--- config.mk ---
export PLATFORM = asap7
export DESIGN_NAME = tile_engine
export DESIGN_NICKNAME = d
export VERILOG_FILES = /design/src/rtl/tile_pkg.sv /design/src/rtl/tile_alu.sv /design/src/rtl/tile_engine.sv
export SDC_FILE = /design/constraint.sdc
export NUM_CORES = 1
export LEC_CHECK = 0
export BUFFER_PORTS_ARGS = -buffer_cell BUFx2_ASAP7_75t_R
export CAP_MARGIN = 20
export CORE_MARGIN = 1.2
export CORE_UTILIZATION = 58
export CORNER = BC
export CTS_CLUSTER_DIAMETER = 5
export DETAILED_ROUTE_END_ITERATION = 8
export PLACE_DENSITY_LB_ADDON = 0.3
export SYNTH_ARGS = -nofsm -noshare
export SYNTH_HDL_FRONTEND = slang
export SYNTH_SLANG_ARGS = --single-unit
--- constraint.sdc ---
# times in ps, capacitances in fF
create_clock -name clk -period 590 [get_ports clk]
set_input_delay 59 -clock clk [delete_from_list [all_inputs] [get_ports clk]]
set_output_delay 59 -clock clk [all_outputs]
set_load 2 [all_outputs]
--- src/rtl/tile_pkg.sv ---
// Shared types and helpers for the tile engine: op and state encodings,
// saturating narrow, and accumulator width.
package tile_pkg;

  typedef enum logic [2:0] {NOP, ADD, SUB, MUL, DOT, RELU, MAX, RSVD} op_e;
  typedef enum logic [1:0] {ST_IDLE, ST_RUN, ST_FLUSH, ST_DONE} state_e;

  // Wide enough to hold the sum of e full-width signed products
  function automatic int acc_w(input int dw, input int e);
    return 2 * dw + $clog2(e);
  endfunction

  // Clamp x into the signed range of a w-bit value; caller truncates
  function automatic logic signed [63:0] sat_to_w(input logic signed [63:0] x, input int w);
    logic signed [63:0] hi, lo;
    hi = (64'sd1 <<< (w - 1)) - 64'sd1;
    lo = -hi - 64'sd1;
    if (x > hi) return hi;
    if (x < lo) return lo;
    return x;
  endfunction

endpackage

--- src/rtl/tile_alu.sv ---
// Combinational per-element operation. Overflow handling of ADD/SUB/MUL
// is selected by the TILE_SAT_EN macro (saturate) vs. default (wrap).
module tile_alu
  import tile_pkg::*;
#(
  parameter int DATA_W = 8
) (
  input  logic signed [DATA_W-1:0] i_a,
  input  logic signed [DATA_W-1:0] i_b,
  input  op_e                      i_op,
  output logic signed [DATA_W-1:0] o_y
);

  logic signed [DATA_W:0]     w_sum;
  logic signed [DATA_W:0]     w_diff;
  logic signed [2*DATA_W-1:0] w_prod;

  assign w_sum  = (DATA_W+1)'(i_a) + (DATA_W+1)'(i_b);
  assign w_diff = (DATA_W+1)'(i_a) - (DATA_W+1)'(i_b);
  assign w_prod = (2*DATA_W)'(i_a) * (2*DATA_W)'(i_b);

  function automatic logic [DATA_W-1:0] fit(input logic signed [63:0] x);
`ifdef TILE_SAT_EN
    return DATA_W'(sat_to_w(x, DATA_W));
`else
    return DATA_W'(x);
`endif
  endfunction

  always_comb begin
    o_y = '0;
    case (i_op)
      ADD:     o_y = fit(64'(w_sum));
      SUB:     o_y = fit(64'(w_diff));
      MUL:     o_y = fit(64'(w_prod));
      RELU:    o_y = i_a[DATA_W-1] ? '0 : i_a;
      MAX:     o_y = (i_a > i_b) ? i_a : i_b;
      default: o_y = '0;
    endcase
  end

endmodule

--- src/rtl/tile_engine.sv ---
// Tile engine: streams one TILE_N x TILE_N tile from SRAM A/B through the ALU
// (or the DOT accumulator) into SRAM C. Optional saturation: TILE_SAT_EN.
module tile_engine
  import tile_pkg::*;
#(
  parameter int DATA_W     = 8,
  parameter int ADDR_W     = 10,
  parameter int TILE_N     = 4,
  parameter int GRID       = 8,
  parameter int TILE_IDX_W = 3
) (
  input  logic                  clk,
  input  logic                  rst_n,
  input  logic                  start,
  input  logic [2:0]            op_code,
  input  logic [TILE_IDX_W-1:0] tile_i,
  input  logic [TILE_IDX_W-1:0] tile_j,
  input  logic [DATA_W-1:0]     sram_A_dout,
  input  logic [DATA_W-1:0]     sram_B_dout,
  output logic                  tp_sram_A_ce,
  output logic                  tp_sram_A_we,
  output logic [ADDR_W-1:0]     tp_sram_A_addr,
  output logic [DATA_W-1:0]     tp_sram_A_din,
  output logic                  tp_sram_B_ce,
  output logic                  tp_sram_B_we,
  output logic [ADDR_W-1:0]     tp_sram_B_addr,
  output logic [DATA_W-1:0]     tp_sram_B_din,
  output logic                  tp_sram_C_ce,
  output logic                  tp_sram_C_we,
  output logic [ADDR_W-1:0]     tp_sram_C_addr,
  output logic [DATA_W-1:0]     tp_sram_C_din,
  output logic                  busy,
  output logic                  done,
  output logic                  err
);

  localparam int E      = TILE_N * TILE_N;
  localparam int CNT_W  = $clog2(E);
  localparam int ACC_W  = acc_w(DATA_W, E);
  localparam int STAGES = 2;

  state_e                    r_state;
  op_e                       r_op;
  logic [ADDR_W-1:0]         r_base;
  logic [CNT_W-1:0]          r_cnt;
  logic                      r_err;
  // [0] read issue, [1] SRAM data valid, [2] C write
  logic [STAGES:0]           r_vld_pipe;
  logic [ADDR_W-1:0]         r_addr1;
  logic                      r_last1;
  logic [ADDR_W-1:0]         r_c_addr;
  logic [DATA_W-1:0]         r_c_din;
  logic                      r_last2;
  logic                      r_dot_wb;
  logic signed [ACC_W-1:0]   r_acc;

  logic [ADDR_W-1:0]         w_base;
  logic [ADDR_W-1:0]         w_rd_addr;
  logic                      w_rd_last;
  logic                      w_legal;
  logic signed [DATA_W-1:0]  w_a;
  logic signed [DATA_W-1:0]  w_b;
  logic signed [DATA_W-1:0]  w_alu_y;
  logic signed [2*DATA_W-1:0] w_prod;
  logic [DATA_W-1:0]         w_acc_nar;

  assign w_base    = ADDR_W'((32'(tile_i) * GRID + 32'(tile_j)) * E);
  assign w_rd_addr = r_base + ADDR_W'(r_cnt);
  assign w_rd_last = (r_cnt == CNT_W'(E - 1));
  assign w_legal   = (op_code != 3'd0) && (op_code != 3'd7);
  assign w_a       = sram_A_dout;
  assign w_b       = sram_B_dout;
  assign w_prod    = (2*DATA_W)'(w_a) * (2*DATA_W)'(w_b);

`ifdef TILE_SAT_EN
  assign w_acc_nar = DATA_W'(sat_to_w(64'(r_acc), DATA_W));
`else
  assign w_acc_nar = DATA_W'(r_acc);
`endif

  tile_alu #(.DATA_W(DATA_W)) u_alu (
    .i_a  (w_a),
    .i_b  (w_b),
    .i_op (r_op),
    .o_y  (w_alu_y)
  );

  always_ff @(posedge clk or negedge rst_n) begin
    if (!rst_n) begin
      r_state    <= ST_IDLE;
      r_op       <= NOP;
      r_base     <= '0;
      r_cnt      <= '0;
      r_err      <= 1'b0;
      r_vld_pipe <= '0;
      r_addr1    <= '0;
      r_last1    <= 1'b0;
      r_c_addr   <= '0;
      r_c_din    <= '0;
      r_last2    <= 1'b0;
      r_dot_wb   <= 1'b0;
      r_acc      <= '0;
    end else begin
      r_vld_pipe[1] <= r_vld_pipe[0];
      r_addr1       <= w_rd_addr;
      r_last1       <= r_vld_pipe[0] && w_rd_last;
      r_vld_pipe[2] <= 1'b0;
      r_last2       <= 1'b0;
      r_dot_wb      <= 1'b0;

      if (r_vld_pipe[1]) begin
        if (r_op == DOT) begin
          r_acc    <= r_acc + ACC_W'(w_prod);
          r_dot_wb <= r_last1;
        end else begin
          r_vld_pipe[2] <= 1'b1;
          r_c_addr      <= r_addr1;
          r_c_din       <= w_alu_y;
          r_last2       <= r_last1;
        end
      end
      // DOT writes once, a cycle after the final accumulate settles
      if (r_dot_wb) begin
        r_vld_pipe[2] <= 1'b1;
        r_c_addr      <= r_base;
        r_c_din       <= w_acc_nar;
        r_last2       <= 1'b1;
      end

      case (r_state)
        ST_IDLE: if (start) begin
          r_op   <= op_e'(op_code);
          r_base <= w_base;
          r_cnt  <= '0;
          r_acc  <= '0;
          if (w_legal) begin
            r_state       <= ST_RUN;
            r_vld_pipe[0] <= 1'b1;
          end else begin
            r_state <= ST_DONE;
            r_err   <= 1'b1;
          end
        end
        ST_RUN: begin
          r_cnt <= r_cnt + 1'b1;
          if (w_rd_last) begin
            r_vld_pipe[0] <= 1'b0;
            r_state       <= ST_FLUSH;
          end
        end
        ST_FLUSH: if (r_vld_pipe[2] && r_last2) r_state <= ST_DONE;
        ST_DONE: begin
          r_state <= ST_IDLE;
          r_err   <= 1'b0;
        end
        default: r_state <= ST_IDLE;
      endcase
    end
  end

  assign tp_sram_A_ce   = r_vld_pipe[0];
  assign tp_sram_A_we   = 1'b0;
  assign tp_sram_A_addr = w_rd_addr;
  assign tp_sram_A_din  = '0;
  assign tp_sram_B_ce   = r_vld_pipe[0] && (r_op != RELU);
  assign tp_sram_B_we   = 1'b0;
  assign tp_sram_B_addr = w_rd_addr;
  assign tp_sram_B_din  = '0;
  assign tp_sram_C_ce   = r_vld_pipe[2];
  assign tp_sram_C_we   = r_vld_pipe[2];
  assign tp_sram_C_addr = r_c_addr;
  assign tp_sram_C_din  = r_c_din;
  assign busy           = (r_state != ST_IDLE);
  assign done           = (r_state == ST_DONE);
  assign err            = r_err;

endmodule

==> metrics, run 1 <==
Max Slew Vio Count=0; flops & latches, synth=58; M3 WL post-DR=693 um; Max-cap violations=0; CP endpoint kind=register; routed wire length=1406 um; R2R Path Start=r_acc[0]$_DFF_PN0_; Placed Cells=710; status=finished, final reports clean; Synth async-reset ratio=100.0%; Distinct cells, synth=45; CP max FO=15; leak pwr=43.26 nW; synth warn=1; Fmax=2158 MHz; Hold Crit Class=in2reg; minimum clock period after layout=463.5 ps; Pint=0.5482 mW; core area=117.8 um^2; sw frac=41.41%; area of the multi-input gates=39.18 um^2; clock tree root driver cell=BUFx4; R2R Path End=r_acc[7]$_DFF_PN0_; xor/xnor share of the synthesized area=8.702%; register area=21.99 um^2; CP max-delay cell=FAx1; busiest grt layer=M2; hold wc startpoint=start; clock group share of total power=13.3%; top_reg_cell synth=DFFASRHQNx1; clk sinks=58; area of the die=178.9 um^2; Flop pwr share=30.2%; routed len/inst=1.937 um; Post-Synthesis Cells=538; HPWL after detailed placement=1115 um; Setup CP Type=in2reg; fin crit share=78.56%; Startpoint Class=input pin; Worst EP arrival=505 ps; maximum vdd drop=0.007875 V; cell with the most instances on the worst path=FAx1; register area share after synthesis=31.47%; Nets=694; GRT M3 Usage=19.08%; Gate power share=56.5%; initial core utilization=59.31%; CP bufs+invs=5; Post-Route Setup TNS=0 ps; Clock Latency Late Sink=46 ps; H-tree levels=3; required time worst endpoint=632 ps; Fill cells=646; WL M2=477 um; Global Route M4 Usage=2.915%; hold violation total from the final report=0; RSZ-0062 raised after global routing=no; delay-heaviest family, CP=adder cells; CTS clk-pin slew, worst paths=16 ps; Mean Syn Cell Area=0.1299 um^2; largest net degree at the start of global routing=59; hold_buf cts=0; antenna viol nets, final=0; Slew Limit Headroom=35.76%; # IOs=91; biggest cell delay along the critical path=51 ps; vias in the first global route=4712; Vias/cell=7.054; Clock Skews=2.878 ps; grt M2 use=22.60%; Worst Hold Endpoint=r_cnt[3]$_DFFE_PN0P_; Adder-Cell Fraction of Synth Area=8.806%; WHS Path Cells=3; CP startpoint=sram_B_dout[1]; Switch Pwr=0.3875 mW; row count=40; Initial DRC Count=166; Max Root-Sink Buffers=2; Non-Filler Instances=726; GR Util All Layers=9.713%; gr ovfl total=0; Simple-Gate Fraction of Synth Area=17.53%; PwrDens=11980 nW/um^2; M4 WL=175 um; Post-Synthesis Cell Area=69.87 um^2; share of cells above drive strength 1=34.52%; drt pass-1 iters=5; reg2reg path depth=15; routed via count=5121; Setup Buffers After CTS=0; area grow syn2layout=11.75%; ant diodes=0; CTS tree=done; CP cell instances=BUFx2 -> INVx1 -> OA211x2 -> OR2x2 -> FAx1 -> FAx1 -> INVx1 -> FAx1 -> FAx1 -> INVx1 -> FAx1 -> NAND2x1 -> INVx1 -> OA211x2 -> OR4x1 -> AO21x2; post-synthesis compound-gate area fraction=21.04%; main combinational cell family by area after synthesis=compound AO/OA/AOI/OAI gates; DR DRC count=0; Worst Max-Slew Pin Slew=205.6 ps; CTS buffer count=9; GPL Wtd Cong=0.5991; first-pass GRT wire length=2285 um; final setup fails=0; height of the die=13.38 um; reg2reg setup slack=251 ps; IO Port Bufs=72; Post-CTS Resized=0; Die Width=13.38 um
==> layout make-up <==
class | count | share of cell area [%]
Multi-Input combinational cell | 331 | 50.18
Sequential cell | 58 | 28.16
Timing Repair Buffer | 72 | 6.723
Inverter | 93 | 5.359
Tie cell | 76 | 4.258
Tap cell | 80 | 2.988
Clock buffer | 13 | 2.017
Clock inverter | 3 | 0.3175
==> synth_stat cells, types with 2 or more instances <==
cell type	count	share of area, %
OR2x2	10	1.3
MAJx2	8	1.5
BUFx2	42	4.4
AND2x2	31	3.9
AOI221x1	2	0.58
BUFx3	5	0.63
AO21x1	43	5.4
OA211x2	27	4.5
AO211x2	2	0.67
OA21x2	13	1.9
AND4x1	9	1.3
AOI21x1	5	0.83
OR3x1	16	2.0
XOR2x2	5	1.1
BUFx6f	4	0.83
AND2x4	3	0.63
NAND2x1	24	3.0
AND3x1	16	2.0
AND3x2	2	0.29
BUFx4f	3	0.50
DFFASRHQNx1	58	31
INVx1	89	5.6
AO22x1	6	1.1
NOR2x1	10	1.3
OR4x1	7	1.0
AO222x2	5	1.3
OAI21x1	9	1.5
XNOR2x1	9	2.3
OAI22x1	8	1.7
INVx2	3	0.25
AO221x1	4	0.83
AND5x1	2	0.33
FAx1	25	7.3
XNOR2x2	22	5.1
==> stage by stage <==
stage | utilization, % | area [um^2] | hold slack, ps | total power, mW | setup slack [ps]
2_1_floorplan | - | 73.10 | 34.68 | 0.7347 | 120.3
3_3_place_gp | 64.73 | 76.25 | 34.89 | 0.8075 | 91.37
3_5_place_dp | 64.73 | 76.25 | 35.47 | 0.8157 | 81.50
4_1_cts | 66.27 | 78.08 | 33.46 | 0.9384 | 128.2
5_1_grt | 66.27 | 78.08 | 33.24 | 0.9703 | 107.6
6_report | 66.27 | 78.08 | 34.10 | 0.9357 | 126.5
==> worst max-delay path by stage <==
| stage | cells past startpoint | slack, ps | endpoint |
|---|---|---|---|
| CTS | 16 | 128 | r_acc[7]$_DFF_PN0_ |
| global route | 16 | 108 | r_acc[7]$_DFF_PN0_ |
| floorplan | 16 | 120 | r_acc[7]$_DFF_PN0_ |
| finish | 16 | 127 | r_acc[7]$_DFF_PN0_ |
| global placement | 16 | 91 | r_acc[7]$_DFF_PN0_ |
| detailed placement | 16 | 82 | r_acc[7]$_DFF_PN0_ |
==> routing by layer <==
layer  vias up  share of wire [%]
M1        1823                  -
M2        2817                 34
M3         412                 49
M4          69                 12
M5           0                4.3
M6           0                  0
M7           -                  0
==> registers in the layout (all words and copies together), names as in the netlist, 2 cells and up <==
name	cells
r_state	2
tp_sram_C_din	8
r_base	6
r_vld_pipe	3
r_op	3
tp_sram_C_addr	10
r_cnt	4
r_addr1	10
r_acc	8
==> power by group through the flow <==
stage               clock network, mW  logic (mW)  registers (mW)
finish                          0.124       0.529           0.283
global route                    0.129       0.554           0.287
CTS                             0.125       0.531           0.283
detailed placement                  0       0.530           0.286
global placement                    0       0.523           0.285
floorplan                           0       0.472           0.263
==> cells in the final DEF, fill, tap and decap left out, types with 18 or more instances in the layout <==
| master | count |
|---|---|
| AND2x2 | 31 |
| TIEHIx1 | 58 |
| OA211x2 | 27 |
| TIELOx1 | 18 |
| INVx1 | 89 |
| BUFx2 | 73 |
| NAND2x1 | 24 |
| XNOR2x2 | 22 |
| AO21x1 | 43 |
| FAx1 | 25 |
| DFFASRHQNx1 | 58 |
==> worst min-delay path, delay by kind of cell <==
family                 cells  cell delay [ps]
AOI/OAI and AO/OA          2               22
buffers and inverters      1               12
==> cells by family after synthesis <==
| group | count (synthesis) |
|---|---|
| buffers and inverters | 147 |
| and+or+nand+nor | 133 |
| AOI/OAI and AO/OA | 128 |
| DFF | 58 |
| xor gates and xnor gates | 37 |
| adders and majority gates | 33 |
| other | 2 |
Note: power is estimated with default switching activity, not from simulation.
==> run 2: changes to the inputs <==
ABC_AREA = 1   (was not set)
CORE_UTILIZATION = 52   (was 58)
clock period = 390 ps   (was 590 ps; I/O delays follow)
==> run 2 against run 1 <==
The flow now finishes with violations (setup timing). Setup slack worse by 130 ps. Utilization is 1.1 points lower. Sequential share of layout area is 2.5 points lower. Critical path depth is 3 higher. Clock skew is 0.52 ps higher. Non-clock buffer count is 63 higher. Cell area is 9.9% higher. Power is 59% higher. Worst hold slack worse by 29 ps. Largest power group unchanged.
==> metrics, run 2 <==
final instance area=85.83 um^2; GR Util All Layers=8.940%; Distinct cells, synth=34; maximum vdd drop=0.005148 V; most common cell after layout, fill and taps aside=INVx1; Clock Latency Late Sink=46 ps; M4 WL=156 um; Post-Synthesis Cell Area=70.74 um^2; Max Root-Sink Buffers=2; height of the die=14.06 um; area of the multi-input gates=39.79 um^2; synth cell count leaders=105 x INVx1, 59 x NAND2x1, 58 x DFFASRHQNx1, 48 x NOR2x1, 41 x AO21x1; Max-cap violations=0; Fill cells=701; cell with the most instances on the worst path=FAx1; required time worst endpoint=421 ps; final setup fails=2; CP max-delay cell=FAx1; first-pass GRT wire length=2307 um; placed instance area=82.68 um^2; routed via count=5156; CTS buffer count=9; WL M2=486 um; Initial DRC Count=87; CP max FO=5; biggest cell delay along the critical path=41 ps; hold_buf cts=0; most frequent cell after synthesis=INVx1; GPL Wtd Cong=0.5797; Worst EP arrival=428 ps; Synth area leader=DFFASRHQNx1; initial core utilization=53.73%; synth warn=1; Synth async-reset ratio=100.0%; flops & latches, synth=58; area of the die=197.8 um^2; Max Slew Vio Count=0; routed len/inst=1.707 um; minimum clock period after layout=396.6 ps; Non-Filler Instances=822; register area share after synthesis=31.08%; clk sinks=58; Mean Syn Cell Area=0.1250 um^2; largest net degree at the start of global routing=59; # IOs=91; Nets=786; share of cells above drive strength 1=33.33%; failing checks=setup timing; gr ovfl total=0; share of the synthesized area in the top cell type=31.08%; Slew Limit Headroom=30.91%; ant diodes=0; Placed Cells=804; IO Port Bufs=72; core area=131.7 um^2; CP cell instances=BUFx12f -> AND2x4 -> AO21x1 -> AO32x1 -> FAx1 -> FAx1 -> INVx1 -> FAx1 -> BUFx3 -> FAx1 -> XOR2x2 -> XOR2x2 -> XNOR2x2 -> INVx2 -> OAI21x1 -> NAND2x2 -> XOR2x1 -> AOI21x1 -> AOI21x1; Setup CP Type=in2reg; H-tree levels=3; area grow syn2layout=21.33%; CP endpoint kind=register; RSZ-0062 raised after global routing=yes; row count=42; vias in the first global route=5058; routed wire length=1403 um; setup slack at placement=-61.73 ps; drt pass-1 iters=4; Clock Skews=3.399 ps; CTS clk-pin slew, worst paths=16 ps; hold slack=4.687 ps; Worst Max-Slew Pin Slew=221.1 ps; antenna viol nets, final=0; Total Power=1.484 mW; CP bufs+invs=4; Fmax=2522 MHz; Hold Crit Class=in2reg; fin crit share=101.7%; hold violation total from the final report=0; Startpoint Class=input pin; leak pwr=48.63 nW; DR DRC count=0; PwrDens=17290 nW/um^2; top cells by area, synth=DFFASRHQNx1 31%, NAND2x1 7.3%, FAx1 7.2%; Post-Synthesis Cells=566; M3 WL post-DR=712 um; HPWL after detailed placement=1157 um; Vias/cell=6.273; CTS tree=done; delay-heaviest family, CP=adder cells; status=finished with violations; most frequent cells in the layout=104 x INVx1, 66 x BUFx2, 64 x BUFx3; Die Width=14.06 um; post-route setup slack=-6.574 ps; top_reg_cell synth=DFFASRHQNx1; register area=21.99 um^2; clock tree root driver cell=BUFx4
run 2: cell types whose count changed in the layout (fill, tap and decap cells not counted), moves of 10 or more:
| cell | previous run | this run |
|---|---|---|
| OA211x2 | 27 | 3 |
| OR3x1 | 16 | 1 |
| INVx1 | 89 | 104 |
| NOR2x1 | 10 | 48 |
| AOI21x1 | 5 | 21 |
| OR2x2 | 10 | 0 |
| XOR2x2 | 5 | 24 |
| XNOR2x2 | 22 | 10 |
| AND2x2 | 31 | 20 |
| NAND2x1 | 24 | 55 |
| BUFx3 | 0 | 64 |
run 2: worst reg2reg max path, stage delays in order (launching register included):
cell and delay, ps:
DFFASRHQNx1 45, INVx1 12, AND3x1 26, FAx1 21
FAx1 21, INVx1 15, FAx1 19, INVx1 13
FAx1 23, FAx1 20, INVx1 14, FAx1 19
XOR2x2 26, INVx1 9, AOI21x1 9, AOI21x1 12
run 2: metal layers:
layer | up-vias | share of wire [%] | GRT usage (%)
M7 | - | 0 | 0
M6 | 0 | 0 | 0
M5 | 0 | 3.3 | 2.169
M4 | 56 | 11 | 2.963
M3 | 353 | 51 | 18.61
M2 | 2815 | 35 | 19.84
M1 | 1932 | - | -
run 2: final cells by class:
class | count | area share, %
clock buffer | 13 | 1.784
clock inverter | 3 | 0.2888
inverter | 108 | 5.572
multi-input combinational | 345 | 46.36
sequential | 58 | 25.62
tap | 84 | 2.854
tie | 76 | 3.873
timing repair buffer | 135 | 13.66
run 2: timing repair:
item / 4_1_cts / 5_1_grt
cloned: 0 / 0
setup buffers: 1 / 1
hold endpoints to repair: 0 / 0
pin swaps: 23 / 15
gates resized for setup: 26 / 1
endpoints found under the setup margin: 2 / 2
run 2: kinds of logic after synthesis:
group	count (synthesis)	synth area share, %
AND/OR/NAND/NOR	161	20.90
AO/OA/AOI/OAI	119	18.57
XOR/XNOR	38	8.697
other	2	0.1237
adder cells (fa/ha/maj)	27	7.585
flip-flops	58	31.08
buffers and inverters	161	13.05
run 2: worst paths after layout:
| kind | to | slack [ps] | cells after the start | startpoint |
|---|---|---|---|---|
| min in group asynchronous | r_state[1]$_DFFE_PN0P_ | 18 | 1 | rst_n |
| setup reg to reg | r_acc[7]$_DFF_PN0_ | 73 | 15 | r_acc[0]$_DFF_PN0_ |
| hold / removal | r_base[4]$_DFFE_PN0P_ | 5 | 2 | tile_j[0] |
| hold reg to reg | r_last2$_DFF_PN0_ | 38 | 1 | r_last1$_DFF_PN0_ |
| setup / recovery | r_acc[7]$_DFF_PN0_ | -7 | 19 | sram_A_dout[1] |
| max in group asynchronous | r_base[6]$_DFFE_PN0P_ | 314 | 1 | rst_n |
run 2: through the flow:
step	TNS (ps)	utilization, %
3_3_place_gp	-115.5	62.80
6_report	-11.05	65.19
4_1_cts	-11.02	64.99
5_1_grt	-35.79	65.19
2_1_floorplan	-79.08	-
3_5_place_dp	-136.9	62.80
run 2: power by group:
group          switching (mW)  internal, mW  leakage (nW)  total, mW
registers              0.0759         0.340          6.50      0.416
logic                   0.467         0.416          40.7      0.884
clock network          0.0842        0.0999          1.41      0.184
total                   0.627         0.857          48.6       1.48
==> run 3: changes to the inputs <==
--- a/config.mk
+++ b/config.mk
@@ -14,2 +14,3 @@
 export CTS_CLUSTER_DIAMETER = 5
+export CTS_CLUSTER_SIZE = 16
 export DETAILED_ROUTE_END_ITERATION = 8
==> constraint.sdc (replaced) <==
# times in ps, capacitances in fF
create_clock -name clk -period 390 [get_ports clk]
set_input_delay 0 -clock clk [delete_from_list [all_inputs] [get_ports clk]]
set_output_delay 0 -clock clk [all_outputs]
set_load 2 [all_outputs]
==> run 3 against run 2 <==
Cell count is 1.9% higher. The flow now finishes without violations. Clock skew is 0.63 ps lower. Combinational power is 2% higher. Flip-flop and latch count stayed put. Fmax is 8.3% higher. Worst hold slack worse by 2.7 ps. Largest power group unchanged.
==> metrics, run 3 (synthesis results as in run 2) <==
Nets=802; post-route setup slack=23.97 ps; largest net degree at the start of global routing=59; most frequent cells in the layout=107 x BUFx2, 104 x INVx1, 58 x NAND2x1, 58 x DFFASRHQNx1, 58 x TIEHIx1; RSZ-0062 raised after global routing=no; row count=42; clock tree root driver cell=BUFx4; CTS tree=done; hold violation total from the final report=0; Max Slew Vio Count=0; Max-cap violations=0; area grow syn2layout=20.78%; area of the die=197.8 um^2; Total Power=1.483 mW; leak pwr=47.12 nW; Vias/cell=6.186; Non-Filler Instances=838; Max Root-Sink Buffers=2; Worst EP arrival=397 ps; Core Util, Final=64.89%; first-pass GRT wire length=2291 um; Initial DRC Count=162; drt pass-1 iters=4; Worst Max-Slew Pin Slew=210.9 ps; CTS clk-pin slew, worst paths=15 ps; DR DRC count=0; setup slack at placement=-21.31 ps; antenna viol nets, final=0; fin crit share=93.85%; HPWL after detailed placement=1141 um; PwrDens=17350 nW/um^2; Post-CTS Resized=0; Post-Route Setup TNS=0 ps; Placed Cells=789; most common cell after layout, fill and taps aside=BUFx2; Fmax=2732 MHz; minimum clock period after layout=366.0 ps; routed len/inst=1.665 um; final instance area=85.44 um^2; status=finished, final reports clean; vias in the first global route=4980; routed via count=5184; CP endpoint kind=register; GR Util All Layers=8.877%; gr ovfl total=0; GRT M3 Usage=17.96%; grt M2 use=20.03%; core area=131.7 um^2; R2R Path Start=r_acc[0]$_DFF_PN0_; M4 WL=160 um; routed wire length=1395 um; IO Port Bufs=72; CP Capture Point=r_acc[7]$_DFF_PN0_; busiest grt layer=M2; R2R Path End=r_acc[7]$_DFF_PN0_; Die Width=14.06 um; maximum vdd drop=0.004769 V; reg2reg path depth=15; Startpoint Class=input pin; ant diodes=0; height of the die=14.06 um; CTS buffer count=9; M3 WL post-DR=695 um; CP max FO=5; share of cells above drive strength 1=34.35%; placed instance area=81.43 um^2; final setup fails=0; Hold Crit Class=in2reg; Global Route M4 Usage=3.305%; CP startpoint=sram_A_dout[1]; hold slack=2.005 ps; initial core utilization=53.73%; Clock Skews=2.772 ps; Setup CP Type=in2reg; WL M2=487 um; reg2reg setup slack=77 ps; Slew Limit Headroom=34.11%; H-tree levels=3; clk sinks=58; required time worst endpoint=421 ps; # IOs=91; Clock Latency Late Sink=46 ps; GPL Wtd Cong=0.5731
-- run 3: cell count changes in the layout (fill, tap and decap cells not counted), moves of 2 or more --
cell and change:
NAND2x2 -3, BUFx2 +41, NAND2x1 +3, BUFx3 -19, BUFx12f -4, INVx3 +2
-- run 3: area by class of cell --
class / instances / area, um^2
Sequential cell: 58 / 21.99
Clock inverter: 4 / 0.3062
Timing Repair Buffer: 151 / 11.74
Multi-Input combinational cell: 345 / 39.56
Inverter: 108 / 4.782
Tie cell: 76 / 3.324
Fill cell: 729 / 46.22
Tap cell: 84 / 2.449
Clock buffer: 12 / 1.298
-- run 3: worst max-delay path, stage by stage --
cell     delay [ps]
BUFx2            16
AND2x4           15
AO21x1           17
AO32x1           26
FAx1             43
FAx1             41
INVx1            16
FAx1             31
BUFx3            18
FAx1             16
XOR2x2           28
XOR2x2           24
XNOR2x2          28
INVx2             7
OAI21x1          10
NAND2x2          12
XOR2x1           21
AOI21x1          10
AOI21x1          11
-- run 3: worst min path at each step --
stage	to	cells past startpoint	start
finish	tp_sram_C_din[6]$_DFFE_PN0P_	5	sram_A_dout[6]
global route	r_base[4]$_DFFE_PN0P_	5	tile_j[0]
CTS	r_base[8]$_DFFE_PN0P_	5	tile_i[1]
detailed placement	r_base[8]$_DFFE_PN0P_	2	tile_i[1]
global placement	r_base[8]$_DFFE_PN0P_	2	tile_i[1]
floorplan	err$_DFFE_PN0P_	0	rst_n
-- run 3: what timing repair did --
action | in CTS | in global routing
hold endpoints to repair | 48 | 1
setup endpoints to repair | 0 | 0
hold buffers | 32 | 1
setup buffers | 0 | 0
-- run 3: layer usage --
layer / vias to the layer above / share of wire [%]
M7: - / 0
M6: 0 / 0
M5: 0 / 3.7
M4: 56 / 11
M3: 356 / 50
M2: 2806 / 35
M1: 1966 / -
-- run 3: power breakdown --
part / switching [mW] / internal [mW] / leakage, nW
logic: 0.472 / 0.426 / 39.4
clock network: 0.0840 / 0.0839 / 1.21
registers: 0.0765 / 0.340 / 6.50
total: 0.633 / 0.850 / 47.1
